**src/rtl/ro_puf_sampler_if.sv**
```systemverilog
// Bundle of request, PUF-array and result signals between the RO PUF sampler
// and its controller; parameters must match those of the attached sampler.
`timescale 1ns/1ps
interface ro_puf_sampler_if #(
    parameter int N_RO  = 9,
    parameter int CNT_W = 16,
    parameter int WIN_W = 16
);
    localparam int SEL_W = $clog2(N_RO);

    logic             start;
    logic [WIN_W-1:0] window;
    logic [CNT_W-1:0] margin;
    logic             ro_in;
    logic [SEL_W-1:0] ro_select;
    logic             ro_en;
    logic             busy;
    logic             valid;
    logic [N_RO-2:0]  response;
    logic [N_RO-2:0]  mask;

    modport master (
        output start, window, margin, ro_in,
        input  ro_select, ro_en, busy, valid, response, mask
    );

    modport slave (
        input  start, window, margin, ro_in,
        output ro_select, ro_en, busy, valid, response, mask
    );
endinterface

```
**src/rtl/ro_puf_sampler.sv**
```systemverilog
// Ring-oscillator PUF sampler: counts synchronised edges of each RO over a window
// and compares adjacent counts. Define PUF_MASK_EN to build the reliability mask.
`timescale 1ns/1ps
module ro_puf_sampler #(
    parameter int N_RO  = 9,
    parameter int CNT_W = 16,
    parameter int WIN_W = 16
) (
    input  logic            clk,
    input  logic            rst,
    ro_puf_sampler_if.slave bus
);
    localparam int SEL_W = $clog2(N_RO);
    localparam logic [SEL_W-1:0] LAST_RO     = SEL_W'(N_RO - 1);
    localparam logic [SEL_W-1:0] LAST_PAIR   = SEL_W'(N_RO - 2);
    localparam logic [SEL_W-1:0] SEL_ONE     = SEL_W'(1);
    localparam logic [WIN_W-1:0] WIN_ONE     = WIN_W'(1);
    localparam logic [WIN_W-1:0] SETTLE_LAST = WIN_W'(3);
    localparam logic [CNT_W-1:0] CNT_ONE     = CNT_W'(1);

    typedef enum logic [2:0] {
        S_IDLE,
        S_CLEAR,
        S_SELECT,
        S_SETTLE,
        S_COUNT,
        S_STORE,
        S_COMPARE,
        S_DONE
    } state_t;

    state_t           state_q, state_d;
    logic [SEL_W-1:0] idx_q, idx_d;
    logic [WIN_W-1:0] win_len_q, win_len_d;
    logic [WIN_W-1:0] win_cnt_q, win_cnt_d;
    logic [CNT_W-1:0] edge_cnt_q, edge_cnt_d;
    logic [SEL_W-1:0] ro_select_q, ro_select_d;
    logic             ro_en_q, ro_en_d;
    logic             busy_q, busy_d;
    logic             valid_q, valid_d;
    logic [N_RO-2:0]  response_q, response_d;
    logic [CNT_W-1:0] count_q [N_RO];
    logic [CNT_W-1:0] count_d [N_RO];

    logic sync1_q, sync2_q, sync3_q;
    logic edge_det;
    logic clear_en;
    logic store_en;
    logic cmp_en;
`ifdef PUF_MASK_EN
    logic latch_en;
`endif

    // Two-flop synchroniser followed by a delay flop for rising-edge detection
    always_ff @(posedge clk) begin
        if (rst) begin
            sync1_q <= 1'b0;
            sync2_q <= 1'b0;
            sync3_q <= 1'b0;
        end else begin
            sync1_q <= bus.ro_in;
            sync2_q <= sync1_q;
            sync3_q <= sync2_q;
        end
    end

    assign edge_det = sync2_q & ~sync3_q;

    always_ff @(posedge clk) begin
        if (rst) begin
            state_q     <= S_IDLE;
            idx_q       <= '0;
            win_len_q   <= WIN_ONE;
            win_cnt_q   <= '0;
            edge_cnt_q  <= '0;
            ro_select_q <= '0;
            ro_en_q     <= 1'b0;
            busy_q      <= 1'b0;
            valid_q     <= 1'b0;
            response_q  <= '0;
        end else begin
            state_q     <= state_d;
            idx_q       <= idx_d;
            win_len_q   <= win_len_d;
            win_cnt_q   <= win_cnt_d;
            edge_cnt_q  <= edge_cnt_d;
            ro_select_q <= ro_select_d;
            ro_en_q     <= ro_en_d;
            busy_q      <= busy_d;
            valid_q     <= valid_d;
            response_q  <= response_d;
        end
    end

    always_comb begin
        state_d     = state_q;
        idx_d       = idx_q;
        win_len_d   = win_len_q;
        win_cnt_d   = win_cnt_q;
        edge_cnt_d  = edge_cnt_q;
        ro_select_d = ro_select_q;
        ro_en_d     = ro_en_q;
        busy_d      = busy_q;
        valid_d     = valid_q;
        clear_en    = 1'b0;
        store_en    = 1'b0;
        cmp_en      = 1'b0;
`ifdef PUF_MASK_EN
        latch_en    = 1'b0;
`endif
        case (state_q)
            S_IDLE: begin
                if (bus.start) begin
                    state_d   = S_CLEAR;
                    win_len_d = (bus.window == '0) ? WIN_ONE : bus.window;
                    busy_d    = 1'b1;
                    valid_d   = 1'b0;
`ifdef PUF_MASK_EN
                    latch_en  = 1'b1;
`endif
                end
            end
            S_CLEAR: begin
                clear_en = 1'b1;
                idx_d    = '0;
                state_d  = S_SELECT;
            end
            S_SELECT: begin
                ro_select_d = idx_q;
                ro_en_d     = 1'b1;
                win_cnt_d   = '0;
                edge_cnt_d  = '0;
                state_d     = S_SETTLE;
            end
            S_SETTLE: begin
                // Edges seen here are synchroniser residue from the mux switch
                if (win_cnt_q == SETTLE_LAST) begin
                    win_cnt_d = '0;
                    state_d   = S_COUNT;
                end else begin
                    win_cnt_d = win_cnt_q + WIN_ONE;
                end
            end
            S_COUNT: begin
                if (edge_det && (edge_cnt_q != '1)) begin
                    edge_cnt_d = edge_cnt_q + CNT_ONE;
                end
                if (win_cnt_q == (win_len_q - WIN_ONE)) begin
                    ro_en_d = 1'b0;
                    state_d = S_STORE;
                end else begin
                    win_cnt_d = win_cnt_q + WIN_ONE;
                end
            end
            S_STORE: begin
                store_en = 1'b1;
                if (idx_q == LAST_RO) begin
                    idx_d   = '0;
                    state_d = S_COMPARE;
                end else begin
                    idx_d   = idx_q + SEL_ONE;
                    state_d = S_SELECT;
                end
            end
            S_COMPARE: begin
                cmp_en = 1'b1;
                if (idx_q == LAST_PAIR) begin
                    state_d = S_DONE;
                end else begin
                    idx_d = idx_q + SEL_ONE;
                end
            end
            S_DONE: begin
                valid_d = 1'b1;
                busy_d  = 1'b0;
                state_d = S_IDLE;
            end
            default: begin
                state_d = S_IDLE;
            end
        endcase
    end

    genvar gi;
    generate
        for (gi = 0; gi < N_RO; gi++) begin : g_count
            assign count_d[gi] = clear_en ? '0 :
                                 (store_en && (idx_q == SEL_W'(gi))) ? edge_cnt_q :
                                 count_q[gi];

            always_ff @(posedge clk) begin
                if (rst) begin
                    count_q[gi] <= '0;
                end else begin
                    count_q[gi] <= count_d[gi];
                end
            end
        end
    endgenerate

    // One adjacent pair is evaluated per COMPARE cycle, selected by idx
    logic [CNT_W-1:0] cnt_a;
    logic [CNT_W-1:0] cnt_b;
    logic             pair_lt;

    assign cnt_a   = count_q[idx_q];
    assign cnt_b   = count_q[idx_q + SEL_ONE];
    assign pair_lt = (cnt_a < cnt_b);

    generate
        for (gi = 0; gi < N_RO - 1; gi++) begin : g_resp
            assign response_d[gi] = clear_en ? 1'b0 :
                                    (cmp_en && (idx_q == SEL_W'(gi))) ? pair_lt :
                                    response_q[gi];
        end
    endgenerate

`ifdef PUF_MASK_EN
    logic [CNT_W-1:0] margin_q, margin_d;
    logic [CNT_W:0]   diff_ab;
    logic [CNT_W:0]   diff_ba;
    logic [CNT_W:0]   abs_diff;
    logic             pair_ok;
    logic [N_RO-2:0]  mask_q, mask_d;

    assign margin_d = latch_en ? bus.margin : margin_q;
    assign diff_ab  = {1'b0, cnt_a} - {1'b0, cnt_b};
    assign diff_ba  = {1'b0, cnt_b} - {1'b0, cnt_a};
    assign abs_diff = pair_lt ? diff_ba : diff_ab;
    assign pair_ok  = (abs_diff >= {1'b0, margin_q});

    generate
        for (gi = 0; gi < N_RO - 1; gi++) begin : g_mask
            assign mask_d[gi] = clear_en ? 1'b0 :
                                (cmp_en && (idx_q == SEL_W'(gi))) ? pair_ok :
                                mask_q[gi];
        end
    endgenerate

    always_ff @(posedge clk) begin
        if (rst) begin
            margin_q <= '0;
            mask_q   <= '0;
        end else begin
            margin_q <= margin_d;
            mask_q   <= mask_d;
        end
    end

    assign bus.mask = mask_q;
`else
    assign bus.mask = '1;
`endif

    assign bus.ro_select = ro_select_q;
    assign bus.ro_en     = ro_en_q;
    assign bus.busy      = busy_q;
    assign bus.valid     = valid_q;
    assign bus.response  = response_q;

endmodule
```
**src/flat_wrapper.sv**
```systemverilog
// flat-port wrapper written by rule: the top's interface ports become plain ports
module ro_puf_sampler_flat 
#(
    parameter int N_RO  = 9,
    parameter int CNT_W = 16,
    parameter int WIN_W = 16
)
  (clk, rst, bus_start, bus_window, bus_margin, bus_ro_in, bus_ro_select, bus_ro_en, bus_busy, bus_valid, bus_response, bus_mask);
  ro_puf_sampler_if #(.N_RO(N_RO), .CNT_W(CNT_W), .WIN_W(WIN_W)) bus_i ();
  input  logic clk;
  input  logic rst;
  input wire logic [$bits(bus_i.start)-1:0] bus_start;
  input wire logic [$bits(bus_i.window)-1:0] bus_window;
  input wire logic [$bits(bus_i.margin)-1:0] bus_margin;
  input wire logic [$bits(bus_i.ro_in)-1:0] bus_ro_in;
  output wire logic [$bits(bus_i.ro_select)-1:0] bus_ro_select;
  output wire logic [$bits(bus_i.ro_en)-1:0] bus_ro_en;
  output wire logic [$bits(bus_i.busy)-1:0] bus_busy;
  output wire logic [$bits(bus_i.valid)-1:0] bus_valid;
  output wire logic [$bits(bus_i.response)-1:0] bus_response;
  output wire logic [$bits(bus_i.mask)-1:0] bus_mask;
  assign bus_i.start = bus_start;
  assign bus_i.window = bus_window;
  assign bus_i.margin = bus_margin;
  assign bus_i.ro_in = bus_ro_in;
  assign bus_ro_select = bus_i.ro_select;
  assign bus_ro_en = bus_i.ro_en;
  assign bus_busy = bus_i.busy;
  assign bus_valid = bus_i.valid;
  assign bus_response = bus_i.response;
  assign bus_mask = bus_i.mask;
  ro_puf_sampler #(.N_RO(N_RO), .CNT_W(CNT_W), .WIN_W(WIN_W)) u_core (.clk(clk), .rst(rst), .bus(bus_i));
endmodule
```
**config.mk**
```make
export PLATFORM = asap7
export DESIGN_NAME = ro_puf_sampler_flat
export DESIGN_NICKNAME = d
export VERILOG_FILES = /design/src/rtl/ro_puf_sampler_if.sv /design/src/rtl/ro_puf_sampler.sv /design/src/flat_wrapper.sv
export SDC_FILE = /design/constraint.sdc
export NUM_CORES = 1
export LEC_CHECK = 0
export ABC_CLOCK_PERIOD_IN_PS = 455
export BUFFER_PORTS_ARGS = -buffer_cell BUFx2_ASAP7_75t_R
export CAP_MARGIN = 20
export CORE_MARGIN = 1.5
export CORE_UTILIZATION = 60
export CORNER = TC
export DETAILED_ROUTE_END_ITERATION = 7
export GPL_TIMING_DRIVEN = 1
export PLACE_DENSITY_LB_ADDON = 0.3
export SLEW_MARGIN = 20
export SYNTH_ARGS = -nofsm -noshare
export SYNTH_HDL_FRONTEND = slang
export SYNTH_SLANG_ARGS = --single-unit
export TNS_END_PERCENT = 10
```
**constraint.sdc**
```tcl
# times in ps, capacitances in fF
create_clock -name clk -period 455 [get_ports clk]
set_input_delay 22.75 -clock clk [delete_from_list [all_inputs] [get_ports clk]]
set_output_delay 22.75 -clock clk [all_outputs]
set_load 0.5 [all_outputs]
```
# After elaboration in Yosys (flattened, before gate mapping)

Memory sizes are Yosys's and may differ from the RTL's. A register that Yosys moved wholly into a read port is not among the register bits.
Cells that the tools add are included.

Register bits: 73
Latch bits: 0
Bits in writable memories: 144
Memory bits (read-only): 0
Input port bits: 36
Output and inout port bits: 23
Word-level logic and storage cells: 169
Memories: 1

Add/sub/neg operators: 4
$mul: 0
Divide/modulo/power cells: 0
$lt $le $gt $ge: 1
Equal/unequal tests: 34
Shift-type cells: 0
Muxes and demuxes: 56
Bitwise logic cells: 11
Reductions and logical operators: 42

Memories:

| memory         | depth | width | read ports | clocked after memory_dff | wr ports | line                 | source |
|---|---|---|---|---|---|---|---|
| u_core.count_q | 9     | 16    | 2          | 1                        | 9        | ro_puf_sampler.sv:42 | `logic [CNT_W-1:0] count_q [N_RO];` |

Operators with widths:

| cell                                                                 | count |
|---|---|
| 16-bit two-way mux                                                   | 31 |
| 16-bit one-hot mux with 3 select lines                               | 1 |
| 16-bit by 1-bit adder with 16-bit output, second input constant      | 2 |
| 16-bit one-hot mux with 2 select lines                               | 1 |
| 2-bit AND reduction                                                  | 15 |
| 2-bit != test, second input constant                                 | 12 |
| 3-bit one-hot mux with 8 select lines                                | 1 |
| 1-bit logical AND                                                    | 18 |
| 16-bit == test                                                       | 1 |
| 16-bit by 2-bit == test with 1-bit output, second input constant     | 1 |
| 4-bit by 3-bit == test with 1-bit output, second input constant      | 4 |
| 16-bit logical NOT                                                   | 1 |
| 16-bit < comparator                                                  | 1 |
| 4-bit two-way mux                                                    | 4 |
| 16-bit != test, second input constant                                | 1 |
| 16-bit by 1-bit subtractor with 16-bit output, second input constant | 1 |
| 3-bit two-way mux                                                    | 5 |
| 3-bit == test, second input constant                                 | 4 |
| 4-bit one-hot mux with 3 select lines                                | 1 |
| 1-bit two-way mux                                                    | 9 |
| 1-bit bitwise OR                                                     | 9 |
| 4-bit by 2-bit == test with 1-bit output, second input constant      | 2 |
| 2-bit by 1-bit != test with 1-bit output, second input constant      | 4 |
| 3-bit by 2-bit == test with 1-bit output, second input constant      | 2 |
| other kinds (13)                                                     | 17 |

# Longest topological paths before layout

Gate-level depths: netlist of the first run.

Depth in word-level cells: 6
Mapped depth: 12
Mapped depth without buffers: 9

# Worst setup path before layout of the first run

No wires, ideal clock.

Kind: register to register
Start: reg u_core.win_len_q[3]
End: reg u_core.win_cnt_q[12]
Arrival: 387.5 ps
Data required time: 434.6 ps
Slack: 47.1 ps
Stages on the path, launching flop included: 11
Buffers on the path: 1
Path through: DFFHQNx1 -> AND5x2 -> AND5x1 -> OA211x2 -> AND5x1 -> AND5x1 -> OR2x2 -> AND2x4 -> BUFx6f -> AO21x1 -> AO32x1

Cells in the longest elaborated chain, start to end: 4

Ends and longest elaborated chain:

| item                                          | line                  | source |
|---|---|---|
| start, declared                               | ro_puf_sampler.sv:34  | `logic [WIN_W-1:0] win_len_q, win_len_d;` |
| start signal, assigned                        | ro_puf_sampler.sv:84  | `win_len_q <= win_len_d;` |
| 16-bit by 1-bit subtractor with 16-bit output | ro_puf_sampler.sv:148 | `if (win_cnt_q == (win_len_q - WIN_ONE)) begin` |
| 16-bit == test                                | ro_puf_sampler.sv:148 |  |
| 2-bit != test (no source line)                | -                     |  |
| 2-bit AND reduction (no source line)          | -                     |  |
| end signal, assigned                          | ro_puf_sampler.sv:85  | `win_cnt_q <= win_cnt_d;` |
| end, declared                                 | ro_puf_sampler.sv:35  | `logic [WIN_W-1:0] win_cnt_q, win_cnt_d;` |

No other way between the ends.
A chain may end at the register's enable or synchronous reset.

# Worst setup path after layout of the first run

Start: reg u_core.idx_q[1]
End: reg u_core.response_q[1] (netlist: u_core.bus.response[1])

Cells in the longest elaborated chain, start to end: 3

Ends and longest elaborated chain:

| item                                   | line                  | source |
|---|---|---|
| start, declared                        | ro_puf_sampler.sv:33  | `logic [SEL_W-1:0] idx_q, idx_d;` |
| start signal, assigned                 | ro_puf_sampler.sv:83  | `idx_q <= idx_d;` |
| 4-bit by 1-bit adder with 4-bit output | ro_puf_sampler.sv:207 | `assign cnt_b = count_q[idx_q + SEL_ONE];` |
| memory read 9 x 16 bit                 | -                     |  |
| 16-bit < comparator                    | ro_puf_sampler.sv:208 | `assign pair_lt = (cnt_a < cnt_b);` |
| end signal, assigned                   | ro_puf_sampler.sv:91  | `response_q <= response_d;` |
| end, declared                          | ro_puf_sampler.sv:41  | `logic [N_RO-2:0] response_q, response_d;` |

Parallel ways exist; a longest one is shown, timed or not.

==> results.txt, run 1 <==
The run finished with clean final reports. After the flow finishes, the layout carries non-filler instances totaling 1873. The vias after detailed routing is 15499. The leakage power figure is 225 nW. Signal routing reaches up to M6. The endpoint of the most critical register-to-register path is u_core.bus.response[1]$_SDFFE_PP0P_. The repair_antennas step left the layout with diodes totalling 0. The measured slew at the worst slew-check pin is 251 ps.

The adder-cell share of the synthesized area came out at 0.0655%. From bottom edge to top edge, the die measures 21.3 um. The M4 routed wirelength is 582 um. The critical-path maximum fanout is 29.

The violation count after the first detailed-routing iteration is 462. The top cell type by area accounts for 32.2% of the synthesized area. The maximum achievable frequency is 2230 MHz. The worst reg-to-reg setup slack came out at 6 ps. In this run the remaining antenna-violating nets after routing total 0. The area added between synthesis and finish is 7.90%. The hold violation count in the final report came to 0. CTS saw 221 sinks. By area the synthesized netlist is led by DFFHQNx1 32%, OR3x1 10%, OAI21x1 9.5%, OA211x2 8.0%, NAND2x1 6.6%. In the final layout, the share of cells above drive strength 1 is 29.9%.

The critical path is of the reg2reg type. The max-slew violation total from the final report is 0. STA classifies the critical path endpoint as a flip-flop. The number of global-route vias before repair is 13571. The final clock period utilization by the worst path came out at 98.8%. The post-synthesis instance total came out at 1660. Buffers placed on the I/O ports in this run total 34. The number of setup violations in the final report came out at 0. The routed length on M2 is 1620 um. TritonCTS built the clock tree. Global routing used 12.1% of the available tracks across all layers. Of all flip-flops after synthesis, the portion carrying an async set or reset was 0%. The biggest area contributor in the post-synthesis netlist is DFFHQNx1. The slowest stage of the critical path belongs to the cell DFFHQNx3. The worst hold margin came out at 7.09 ps.

The nature of the critical path startpoint is a flip-flop. The global-route wire length before repair is 7140 um. The H-tree depth reported by CTS is 1. The share of the core filled with cells in the final layout is 65.5%. The clock reaches the later pin of the worst-skew pair after 103 ps. Summed over all layers, the global routing overflow is 0. After routing, the total negative slack on setup checks comes to 0 ps. Clock tree synthesis selected as its root buffer the cell BUFx4. The main flop type after synthesis is DFFHQNx1. The count of state elements after synthesis came out at 221.

Counting distinct cell types in the post-synthesis netlist gives 41. The floorplan step defined a die boundary enclosing 453 sq um. The worst-case hold path end point is u_core.win_len_q[3]$_SDFFE_PP0P_. Counting stages on the worst path, the most repeated cell is BUFx6f.

The area share of and/or/nand/nor cells after synthesis came out at 28.4%. The startpoint identified for the worst register-to-register timing path is u_core.idx_q[1]$_SDFFE_PP0P_. The combinational family with the most area after synthesis is simple AND/OR/NAND/NOR gates. Timing analysis after detailed placement gives a worst setup slack of 5.80 ps. The cell area after synthesis is 200 sq um. Yosys printed 8 warnings. The I/O pin total is 59.

The worst setup slack after layout came out at 5.56 ps. The initial core utilization came out at 60.7%. The clock transition at the register clock pins on the worst setup and hold paths after CTS is 16 ps. The detailed-router iteration count before antenna repair is 4. Wires add up to 4750 um. The maximum buffer depth of the clock tree is 3. The mean number of vias per cell came out at 8.27.

The max-slew headroom at the worst pin came out at 21.6%. The worst hold path stage count is 5. Traced cell by cell, the critical path runs through BUFx6f > BUFx6f > OA211x2 > OR3x1 > NAND3x1 > AND3x1 > OR4x1 > AO211x2 > AND5x1 > AO32x1. Summing the areas of all compound-gate instances in the mapped netlist gives 28.2% of the synthesized area. The cell area power density came out at 6250 mW/mm^2. The number of buffer and inverter instances along the worst setup path is 2. On the worst path, the slowest cell contributes a delay of 80 ps. The number of placed cells counting well taps came out at 1744. For the finished layout, the period the worst path requires is 449 ps. The worst supply voltage drop on vdd came out at 2540 uV. The cell family contributing the most delay on the critical path is simple AND/OR/NAND/NOR gates. The worst clock skew on the final layout came out at 7.87 ps. The placed wire-length estimate came out at 2980 um. The number of CTS-inserted buffers is 28.

The mean instance size in the synthesized netlist came out at 0.121 sq um. Of the synthesized area, sequential elements account for 32.2%. The final routed wire length divided by cell count came out at 2.53 um. In this run the standard cell core region covers 330 sq um. The number of remaining DRC errors is 0. The count of nets after finishing is 1753.

Detailed routing placed a total of 2390 um of wire on M3. The top cell types in the final layout, fill and taps aside, are 231 x OR3x1, 217 x DFFHQNx1, 163 x OAI21x1. At the end of routability-driven placement, the weighted congestion stood at 0.625.

The floorplan row count came out at 67. The most common library cell in the layout ignoring fill and taps is OR3x1. Data on the critical path is required at its endpoint by 544 ps. The hold path startpoint is bus_window[3].

Across the run, the number of max-cap violations was 0. The maximum number of pins on one net before global-route repair came out at 131. The die is 21.3 um wide. The worst hold-check path type is in2reg. The arrival time reported for the critical path endpoint is 539 ps.

The fraction of synthesized cell area in xor and xnor cells came out at 2.00%. The path depth of the worst reg2reg path is 10.
==> logic make-up after synthesis <==
kind of cell,Yosys count
flip-flops,221
AO/OA/AOI/OAI,481
AND/OR/NAND/NOR,623
other,1
adder cells (fa/ha/maj),1
XOR/XNOR,25
buffers and inverters,308
==> sequential cells by signal, indices dropped and copies added, names as in the netlist, 3 cells and up, named ones only <==
register / flops
u_core.bus.response: 8
u_core.state_q: 3
u_core.win_cnt_q: 16
u_core.count_q: 144
u_core.edge_cnt_q: 16
u_core.win_len_q: 16
u_core.idx_q: 4
u_core.bus.ro_select: 4
==> power breakdown <==
group          leakage [nW]  switching, W  internal (W)
Clock                  11.1      0.000219      0.000336
Sequential             48.7     0.0000128      0.000592
Combinational           165      0.000115     0.0000773
Total                   225      0.000346       0.00101
==> worst max path at each step <==
stage	start	endpoint	slack [ps]	depth (start not counted)
after global placement	u_core.idx_q[1]$_SDFFE_PP0P_	u_core.bus.response[1]$_SDFFE_PP0P_	10	9
after global routing	u_core.idx_q[2]$_SDFFE_PP0P_	u_core.bus.response[1]$_SDFFE_PP0P_	-0.6	9
after floorplan	u_core.win_len_q[3]$_SDFFE_PP0P_	u_core.win_cnt_q[12]$_SDFFE_PP0P_	47	10
final	u_core.idx_q[1]$_SDFFE_PP0P_	u_core.bus.response[1]$_SDFFE_PP0P_	6	10
after detailed placement	u_core.idx_q[1]$_SDFFE_PP0P_	u_core.bus.response[1]$_SDFFE_PP0P_	6	9
after CTS	u_core.idx_q[1]$_SDFFE_PP0P_	u_core.bus.response[1]$_SDFFE_PP0P_	2	9
==> worst register-to-register path: stages (launching register included) <==
cell	delay, ps
DFFHQNx3	80
BUFx6f	34
BUFx6f	46
OA211x2	42
OR3x1	34
NAND3x1	32
AND3x1	33
OR4x1	24
AO211x2	40
AND5x1	47
AO32x1	26
==> what timing repair did <==
| action | CTS | global route |
|---|---|---|
| endpoints found under the hold margin | 27 | 6 |
| gates resized for setup | 0 | 4 |
| setup buffers | 0 | 8 |
| setup endpoints to repair | 0 | 3 |
| hold buffers | 62 | 6 |
==> layout make-up <==
type                            count  area, sq um
Timing Repair Buffer              170         14.4
Tap cell                          134         3.91
Multi-Input combinational cell   1131          118
Sequential cell                   221         64.5
Clock buffer                       51         8.12
Fill cell                        1664          114
Clock inverter                      1       0.0729
Inverter                          157         6.88
Tie cell                            8        0.350
==> stage by stage <==
stage | power, W | area, sq um
4_1_cts | 0.00135 | 215
5_1_grt | 0.00138 | 216
3_3_place_gp | 0.000796 | 202
3_5_place_dp | 0.000798 | 202
2_1_floorplan | 0.000777 | 201
6_report | 0.00135 | 216
==> synth_stat cells, types with 2 or more instances <==
master,count
AND2x2,40
AND3x1,37
AND4x1,13
AND5x1,10
AND5x2,2
AO211x2,5
AO21x1,64
AO21x2,2
AO22x1,2
AO32x1,25
AOI211x1,11
AOI21x1,21
AOI221x1,7
AOI22x1,3
BUFx2,136
BUFx3,11
BUFx6f,3
DFFHQNx1,221
INVx1,157
NAND2x1,152
NAND3x1,12
NOR2x1,60
NOR3x1,3
OA211x2,138
OA21x2,30
OA31x2,5
OA33x2,2
OAI21x1,163
OR2x2,37
OR3x1,231
OR4x1,19
OR5x1,6
XNOR2x2,20
XOR2x2,5
==> layer usage <==
layer | vias up | GRT usage (%)
M6 | 0 | 0
M2 | 8350 | 27.3
M5 | 4 | 2.21
M7 | - | 0
M1 | 5918 | -
M4 | 129 | 2.99
M3 | 1098 | 25.8
No activity file was read; power rests on OpenSTA's default activity.
==> inputs of run 2 (changes only) <==
--- a/config.mk
+++ b/config.mk
@@ -5,6 +5,7 @@
 export SDC_FILE = /design/constraint.sdc
 export NUM_CORES = 1
 export LEC_CHECK = 0
+export ABC_AREA = 1
 export ABC_CLOCK_PERIOD_IN_PS = 455
 export BUFFER_PORTS_ARGS = -buffer_cell BUFx2_ASAP7_75t_R
 export CAP_MARGIN = 20
@@ -14,6 +15,7 @@
 export DETAILED_ROUTE_END_ITERATION = 7
 export GPL_TIMING_DRIVEN = 1
 export PLACE_DENSITY_LB_ADDON = 0.3
+export SETUP_SLACK_MARGIN = 10.0
 export SLEW_MARGIN = 20
 export SYNTH_ARGS = -nofsm -noshare
 export SYNTH_HDL_FRONTEND = slang
==> results.txt, run 2 <==
Of the total synthesized cell area, the portion taken by XOR and XNOR cells is 2.72%. The HPWL after detailed placement is 2970 um. The final cell count without fillers came out at 1867.

The worst setup slack after layout came out at 28.7 ps. In this run the most critical hold path is launched from bus_window[1]. The post-synthesis instance total is 1660.

The synthesized-area fraction occupied by ao, oa, aoi and oai cells came out at 31.7%. Dividing the detail-routed wire length by the instance count gives 2.50 um. The source-to-sink clock delay at the later pin of the worst-skew pair is 104 ps. The worst-case IR drop observed on VDD is 4260 uV.

The initial core utilization came out at 60.8%. The number of placed cells counting well taps came out at 1752. Synthesis instantiated 39 different standard cells from the library. The worst setup path is captured at a flip-flop.

After Yosys synthesis, full adders, half adders and majority gates account for 0% of the synthesized area. The number of diodes is 0. The flow ran to the end, and the final reports show no timing, DRC or antenna violations. The most critical setup path has its startpoint at u_core.win_len_q[0]$_SDFFE_PP1P_. The count of warnings emitted by yosys came out at 8. The required time of the critical path is 539 ps. Setup repair after global routing left no endpoint under its margin.

The critical-path maximum fanout is 16. The vertical die dimension came out at 21.3 um. The count of nets left with antenna violations once routing finished came out at 0. The cell area after synthesis came out at 201 sq um. The number of remaining DRC errors came out at 0. The arrival time reported for the critical path endpoint is 511 ps. The synthesized design devotes to its leading area cell type 32.1% of total area. The total overflow reported by the global router came out at 0. The filler cells instantiated in the layout total 1759. The H-tree depth reported by CTS is 1. After detailed routing, the total wire length is 4660 um. Detailed routing placed a total of 2310 um of wire on M3.

The worst setup path is of the reg2reg kind. The share of the core filled with cells in the final layout came out at 64.4%. The count of state elements after synthesis is 221. The critical register-to-register path startpoint is u_core.win_len_q[0]$_SDFFE_PP1P_. Ranked by flip-flop count, first place goes to u_core.count_q. The share of final-layout standard cells stronger than drive strength 1 came out at 20.7%. The overall die width is 21.3 um. TritonCTS built the clock tree. The cell occurring most often along the worst timing path is NAND2x1. 59 I/O pins were placed.

The max-slew violation total from the final report is 0. The routed design could run at a clock period as short as 426 ps. The completed layout was analyzed and its total power is 0.00200 W. The area added between synthesis and finish is 5.98%. The violation count after the first detailed-routing iteration is 440. Dividing total power by cell area gives a power density of 9410 mW/mm^2. Entering global routing, the biggest net connects 85 pins.

Among all stages on the critical path, the largest delay is contributed by DFFHQNx1. The clock root buffer master is BUFx4. The commonest cells after synthesis are 240 x INVx1, 221 x DFFHQNx1, 165 x NAND2x1. The mean number of vias per cell came out at 8.22. The proportion of register bits with asynchronous set or reset after synthesis is 0%.

The die outline area came out at 453 sq um. Counting along the longest clock path gives a buffer depth of 3. On the worst path, the slowest cell contributes a delay of 74 ps. The count of clock tree sinks came out at 221.

After the last flow step, the layout net total stands at 1753. The overall track demand over capacity in global routing came out at 12.1%. Setup violations remaining at the end of the flow were counted as 0.

The top cell types in the final layout, fill and taps aside, are 239 x INVx1, 219 x DFFHQNx1, 165 x NAND2x1. The most common library cell in the layout ignoring fill and taps is INVx1. Summing the areas of all and, or, nand and nor instances in the mapped netlist gives 22.6% of the synthesized area. The hold violation count in the final report is 0. In this run the mean area of a mapped cell was 0.121 sq um. The setup TNS is 0 ps.

Row generation in the floorplan step produced 67 rows. The worst clock skew on the final layout came out at 9.00 ps. Ranked by total cell area, the synthesized netlist is headed by DFFHQNx1 32%, AO32x1 8.5%, NAND2x1 7.2%, AOI21x1 6.0%, NOR2x1 6.0%. The main flop type after synthesis is DFFHQNx1. For this run, the top clock speed supported by timing is 2350 MHz. The number of CTS-inserted buffers came out at 27. The worst setup path is launched from a flip-flop. The routed length on M2 came out at 1530 um. The vias after detailed routing is 15346. The worst path uses 93.7% of the clock period.

The flip-flop count of the largest register after layout came out at 144. INVx1 is the most common cell in the netlist. The min-delay analysis places its worst path in the category in2reg. The detailed-router iteration count before antenna repair is 4. The worst setup slack after placement is 22.9 ps. The congestion estimate from routability-driven global placement came to 0.575.

The largest area contributor in the synthesized netlist is DFFHQNx1. Walking the worst path, the cells encountered are NAND2x2 > NOR2x1 > NAND2x1 > NOR2x1 > XOR2x2 > NAND2x1 > NAND2x1 > OAI21x1 > NOR2x1 > NAND3x1 > AOI21x1 > BUFx3 > NAND2x1 > AOI21x1. The max-slew headroom at the worst pin is 34.6%.

The global-route wire length before repair came out at 7100 um. The clock transition at the register clock pins on the worst setup and hold paths after CTS is 16 ps. The measured slew at the worst slew-check pin is 209 ps. By area, the combinational part of the netlist is dominated by compound AO/OA/AOI/OAI gates. The number of maximum-capacitance constraint violations came out at 0. The count of port buffers added during placement is 34. The core region area came out at 330 sq um. The sequential-to-total area share from yosys stat is 32.1%. The routed design uses 654 um of M4 wire. The analysis attributes to cell leakage a power of 203 nW. The number of global-route vias before repair came out at 13733.
==> run 2: path summary, 6_finish.rpt <==
check,cells after the start,end,slack (ps)
hold / removal,5,u_core.win_len_q[1]$_SDFFE_PP0P_,8
hold reg to reg,1,u_core.sync2_q$_SDFF_PP0_,50
setup reg to reg,14,u_core.win_cnt_q[9]$_SDFFE_PP0P_,29
setup / recovery,14,u_core.win_cnt_q[9]$_SDFFE_PP0P_,29
==> run 2: metal layers <==
layer  vias up  track usage (%)  part of all wire, %
M1        5776                -                    -
M2        8246             27.4                   33
M3        1170             25.4                   50
M4         148             2.87                   14
M5           6             2.83                  3.3
M6           0                0                 0.15
M7           -                0                    0
==> run 2: final cells by class <==
| type | instances | area [sq um] | area share (%) |
|---|---|---|---|
| Multi-Input combinational cell | 1067 | 115 | 53.9 |
| Inverter | 245 | 10.8 | 5.09 |
| Tie cell | 8 | 0.350 | 0.165 |
| Tap cell | 134 | 3.91 | 1.84 |
| Timing Repair Buffer | 147 | 12.1 | 5.70 |
| Sequential cell | 221 | 64.5 | 30.3 |
| Clock buffer | 43 | 6.33 | 2.97 |
| Clock inverter | 2 | 0.146 | 0.0685 |
==> run 2: power breakdown <==
| group | internal [W] | switching (W) |
|---|---|---|
| sequential | 0.000631 | 0.0000330 |
| clock | 0.000257 | 0.000209 |
| combinational | 0.000296 | 0.000575 |
==> run 2: logic make-up (layout without fill, tap and decap cells) <==
family	Yosys count	in the layout
XOR/XNOR	34	34
flip-flops	221	221
other	1	8
AO/OA/AOI/OAI	569	569
AND/OR/NAND/NOR	464	464
buffers and inverters	371	437
==> run 2: per-stage QoR <==
| stage | instance area (sq um) | hold WS [ps] |
|---|---|---|
| CTS | 213 | 2.92 |
| global placement | 201 | 46.8 |
| floorplan | 201 | 29.6 |
| finish | 213 | 7.85 |
| global route | 213 | 3.51 |
| detailed placement | 201 | 46.8 |
==> run 2: worst max-delay path, delay by kind of cell, from the launching register on <==
| kind | cells | cell delay [ps] |
|---|---|---|
| AND/OR/NAND/NOR | 9 | 199 |
| XOR/XNOR | 1 | 39 |
| buffers and inverters | 1 | 47 |
| flip-flops | 1 | 74 |
| AO/OA/AOI/OAI | 3 | 45 |
==> run 2: repair_timing <==
item | in CTS | in global routing
setup buffers | 0 | 1
hold buffers | 69 | 0
gates resized for setup | 0 | 1
setup endpoints to repair | 0 | 8
hold endpoints to repair | 29 | 0
==> inputs of run 3 (changes only) <==
--- a/config.mk
+++ b/config.mk
@@ -15,6 +15,7 @@
 export DETAILED_ROUTE_END_ITERATION = 7
 export GPL_TIMING_DRIVEN = 1
 export PLACE_DENSITY_LB_ADDON = 0.3
+export REMOVE_ABC_BUFFERS = 1
 export SETUP_SLACK_MARGIN = 10.0
 export SLEW_MARGIN = 20
 export SYNTH_ARGS = -nofsm -noshare
==> results.txt, run 3 (synthesis gave the netlist of run 2 again) <==
The run finished with clean final reports. The first TritonRoute pass finished after 5 iterations. The routed length on M2 came out at 1540 um. The overall die width is 21.3 um. The maximum achievable frequency came out at 2370 MHz. Setup violations remaining at the end of the flow were counted as 0. The worst hold-check path type is in2reg. The mean number of vias per cell came out at 8.18. The hold violation count in the final report came to 0. The total length of routed M3 wires came out at 2370 um. With fillers left out, the area of the finished cells amounts to 213 sq um.

The count of nets after finishing came out at 1754. Summed over all layers, the routed wires come to 4650 um. Once placement finished, the instance area stood at 201 sq um. The vertical die dimension is 21.3 um. The overall track demand over capacity in global routing is 12.0%. The core region area is 330 sq um. The number of diodes came out at 0.

The path with the worst hold slack has its endpoint at u_core.bus.valid$_SDFFE_PP0P_. Entering global routing, the biggest net connects 89 pins. The worst supply voltage drop on vdd came out at 4000 uV. The arrival time reported for the critical path endpoint came out at 503 ps. The M4 routed wirelength is 632 um. Setup slack on the worst reg-to-reg path comes out at 33 ps. STA classifies the critical path endpoint as a flip-flop. The library cell used most frequently in the layout, excluding fill and tap cells, is INVx1. The count of port buffers added during placement is 34. The cell area power density came out at 9440 mW/mm^2. The post-detailed-route count of antenna-violating nets is 0.

The clock transition at the register clock pins on the worst setup and hold paths after CTS is 16 ps. Leaving out fill and tap cells, the most frequent cells in the layout are 239 x INVx1, 220 x DFFHQNx1, 164 x NAND2x1. The filler cells instantiated in the layout total 1732.

The share of final-layout standard cells stronger than drive strength 1 came out at 20.7%. The initial core utilization came out at 60.8%. The number of remaining DRC errors is 0.

The max-slew headroom at the worst pin came out at 34.8%. The worst setup path is launched from a flip-flop. Counting instances, the worst hold path has a depth of 6. The die covers 453 sq um. The measured slew at the worst slew-check pin is 209 ps. In this run the static leakage power is 203 nW. The post-layout total power is 0.00201 W. Of all nets on the critical path, the largest fanout is 16.

The violation count after the first detailed-routing iteration came out at 400. The final clock period utilization by the worst path came out at 92.8%. The max-slew violation total from the final report is 0. The placed wire-length estimate came out at 2960 um. The flip-flop count of the largest register after layout came out at 144. The root buffer cell chosen for the clock tree is BUFx4. The share of the core filled with cells in the final layout came out at 64.5%. The setup TNS is 0 ps. The worst register-to-register path begins at u_core.win_len_q[0]$_SDFFE_PP1P_. The required time of the critical path is 536 ps. The I/O pin total came out at 59. The maximum buffer depth of the clock tree is 3. The endpoint identified for the worst register-to-register timing path is u_core.win_cnt_q[2]$_SDFFE_PP0P_. In this run the number of H-tree levels came out at 1.

The count of clock tree sinks is 221. After layout, the minimum clock period comes to 422 ps. Setup repair after global routing left no endpoint under its margin.

The number of maximum-capacitance constraint violations is 0. The number of CTS-inserted buffers came out at 27. The later pin in the worst-skew pair is clocked with a latency of 100 ps. The global-route wire length before repair came out at 7100 um. The path depth of the worst reg2reg path came out at 14. Between clock sinks in the finished design, the worst skew comes to 7.54 ps. The clock tree from TritonCTS is built.

Ranked by flip-flop count, first place goes to u_core.count_q. The area added between synthesis and finish came out at 6.13%. The routability congestion estimate came out at 0.591. The hold path startpoint is bus_start.

The detailed router placed 15293 vias in this run. The floorplan row count came out at 67. Dividing the detail-routed wire length by the instance count gives 2.49 um. Hold is met by 3.74 ps. The critical path class is reg2reg. The number of global-route vias before repair came out at 13647. The total overflow left after global routing is 0.
==> run 3: how the worst max path moves through the flow <==
stage                                                start  slack [ps]                             endpoint  depth (start not counted)
after floorplan                                  flip-flop        -435  u_core.bus.response[0]$_SDFFE_PP0P_                         11
after global placement        u_core.idx_q[0]$_SDFFE_PP0P_          25  u_core.bus.response[2]$_SDFFE_PP0P_                         14
after detailed placement      u_core.idx_q[0]$_SDFFE_PP0P_          22  u_core.bus.response[2]$_SDFFE_PP0P_                         14
after CTS                     u_core.idx_q[0]$_SDFFE_PP0P_          18  u_core.bus.response[4]$_SDFFE_PP0P_                         14
after global routing      u_core.win_len_q[0]$_SDFFE_PP1P_          20     u_core.win_cnt_q[1]$_SDFFE_PP0P_                         14
final                     u_core.win_len_q[0]$_SDFFE_PP1P_          33     u_core.win_cnt_q[2]$_SDFFE_PP0P_                         14
==> run 3: worst max-delay path, stage by stage (launching register included) <==
cell and delay (ps):
DFFHQNx1 72, NAND2x2 33, NOR2x1 28, NAND2x1 26, NOR2x1 27, XOR2x2 39, NAND2x1 13, NAND2x1 17
OAI21x1 14, NOR2x1 14, NAND3x1 20, AOI21x1 16, BUFx3 47, NAND2x1 18, AOI21x1 14
==> run 3: timing repair <==
action                                  4_1_cts  5_1_grt
endpoints found under the setup margin        0        8
gates resized for setup                       0        1
setup buffers                                 0        1
hold buffers                                 66        0
hold endpoints to repair                     23        0
==> run 3: area by class of cell <==
class / instances / area [sq um] / share of cell area, %
well taps: 134 / 3.91 / 1.83
repair buffers: 148 / 12.2 / 5.75
clock buffers: 46 / 6.60 / 3.10
flip-flops and latches: 221 / 64.5 / 30.3
tie cells: 8 / 0.350 / 0.164
multi-input cells: 1067 / 115 / 53.8
inverters: 245 / 10.8 / 5.08
==> run 3: routing by layer <==
| metal | vias to the layer above | track usage [%] |
|---|---|---|
| M4 | 130 | 2.81 |
| M1 | 5779 | - |
| M5 | 2 | 1.76 |
| M3 | 1125 | 26.1 |
| M6 | 0 | 0 |
| M7 | - | 0 |
| M2 | 8257 | 27.3 |
==> run 3: per-stage QoR <==
step | worst slack, ps | cells
after CTS | 18.0 | 1868
after global routing | 20.4 | 1869
after floorplan | -435 | 1541
final | 32.8 | 1869
after global placement | 25.3 | 1756
after detailed placement | 21.9 | 1756
==> run 3: report_power, final <==
group | leakage, nW | switching (W) | total (W) | internal (W)
Clock | 8.58 | 0.000210 | 0.000474 | 0.000264
Sequential | 48.5 | 0.0000324 | 0.000663 | 0.000631
Combinational | 146 | 0.000575 | 0.000874 | 0.000298
Total | 203 | 0.000818 | 0.00201 | 0.00119
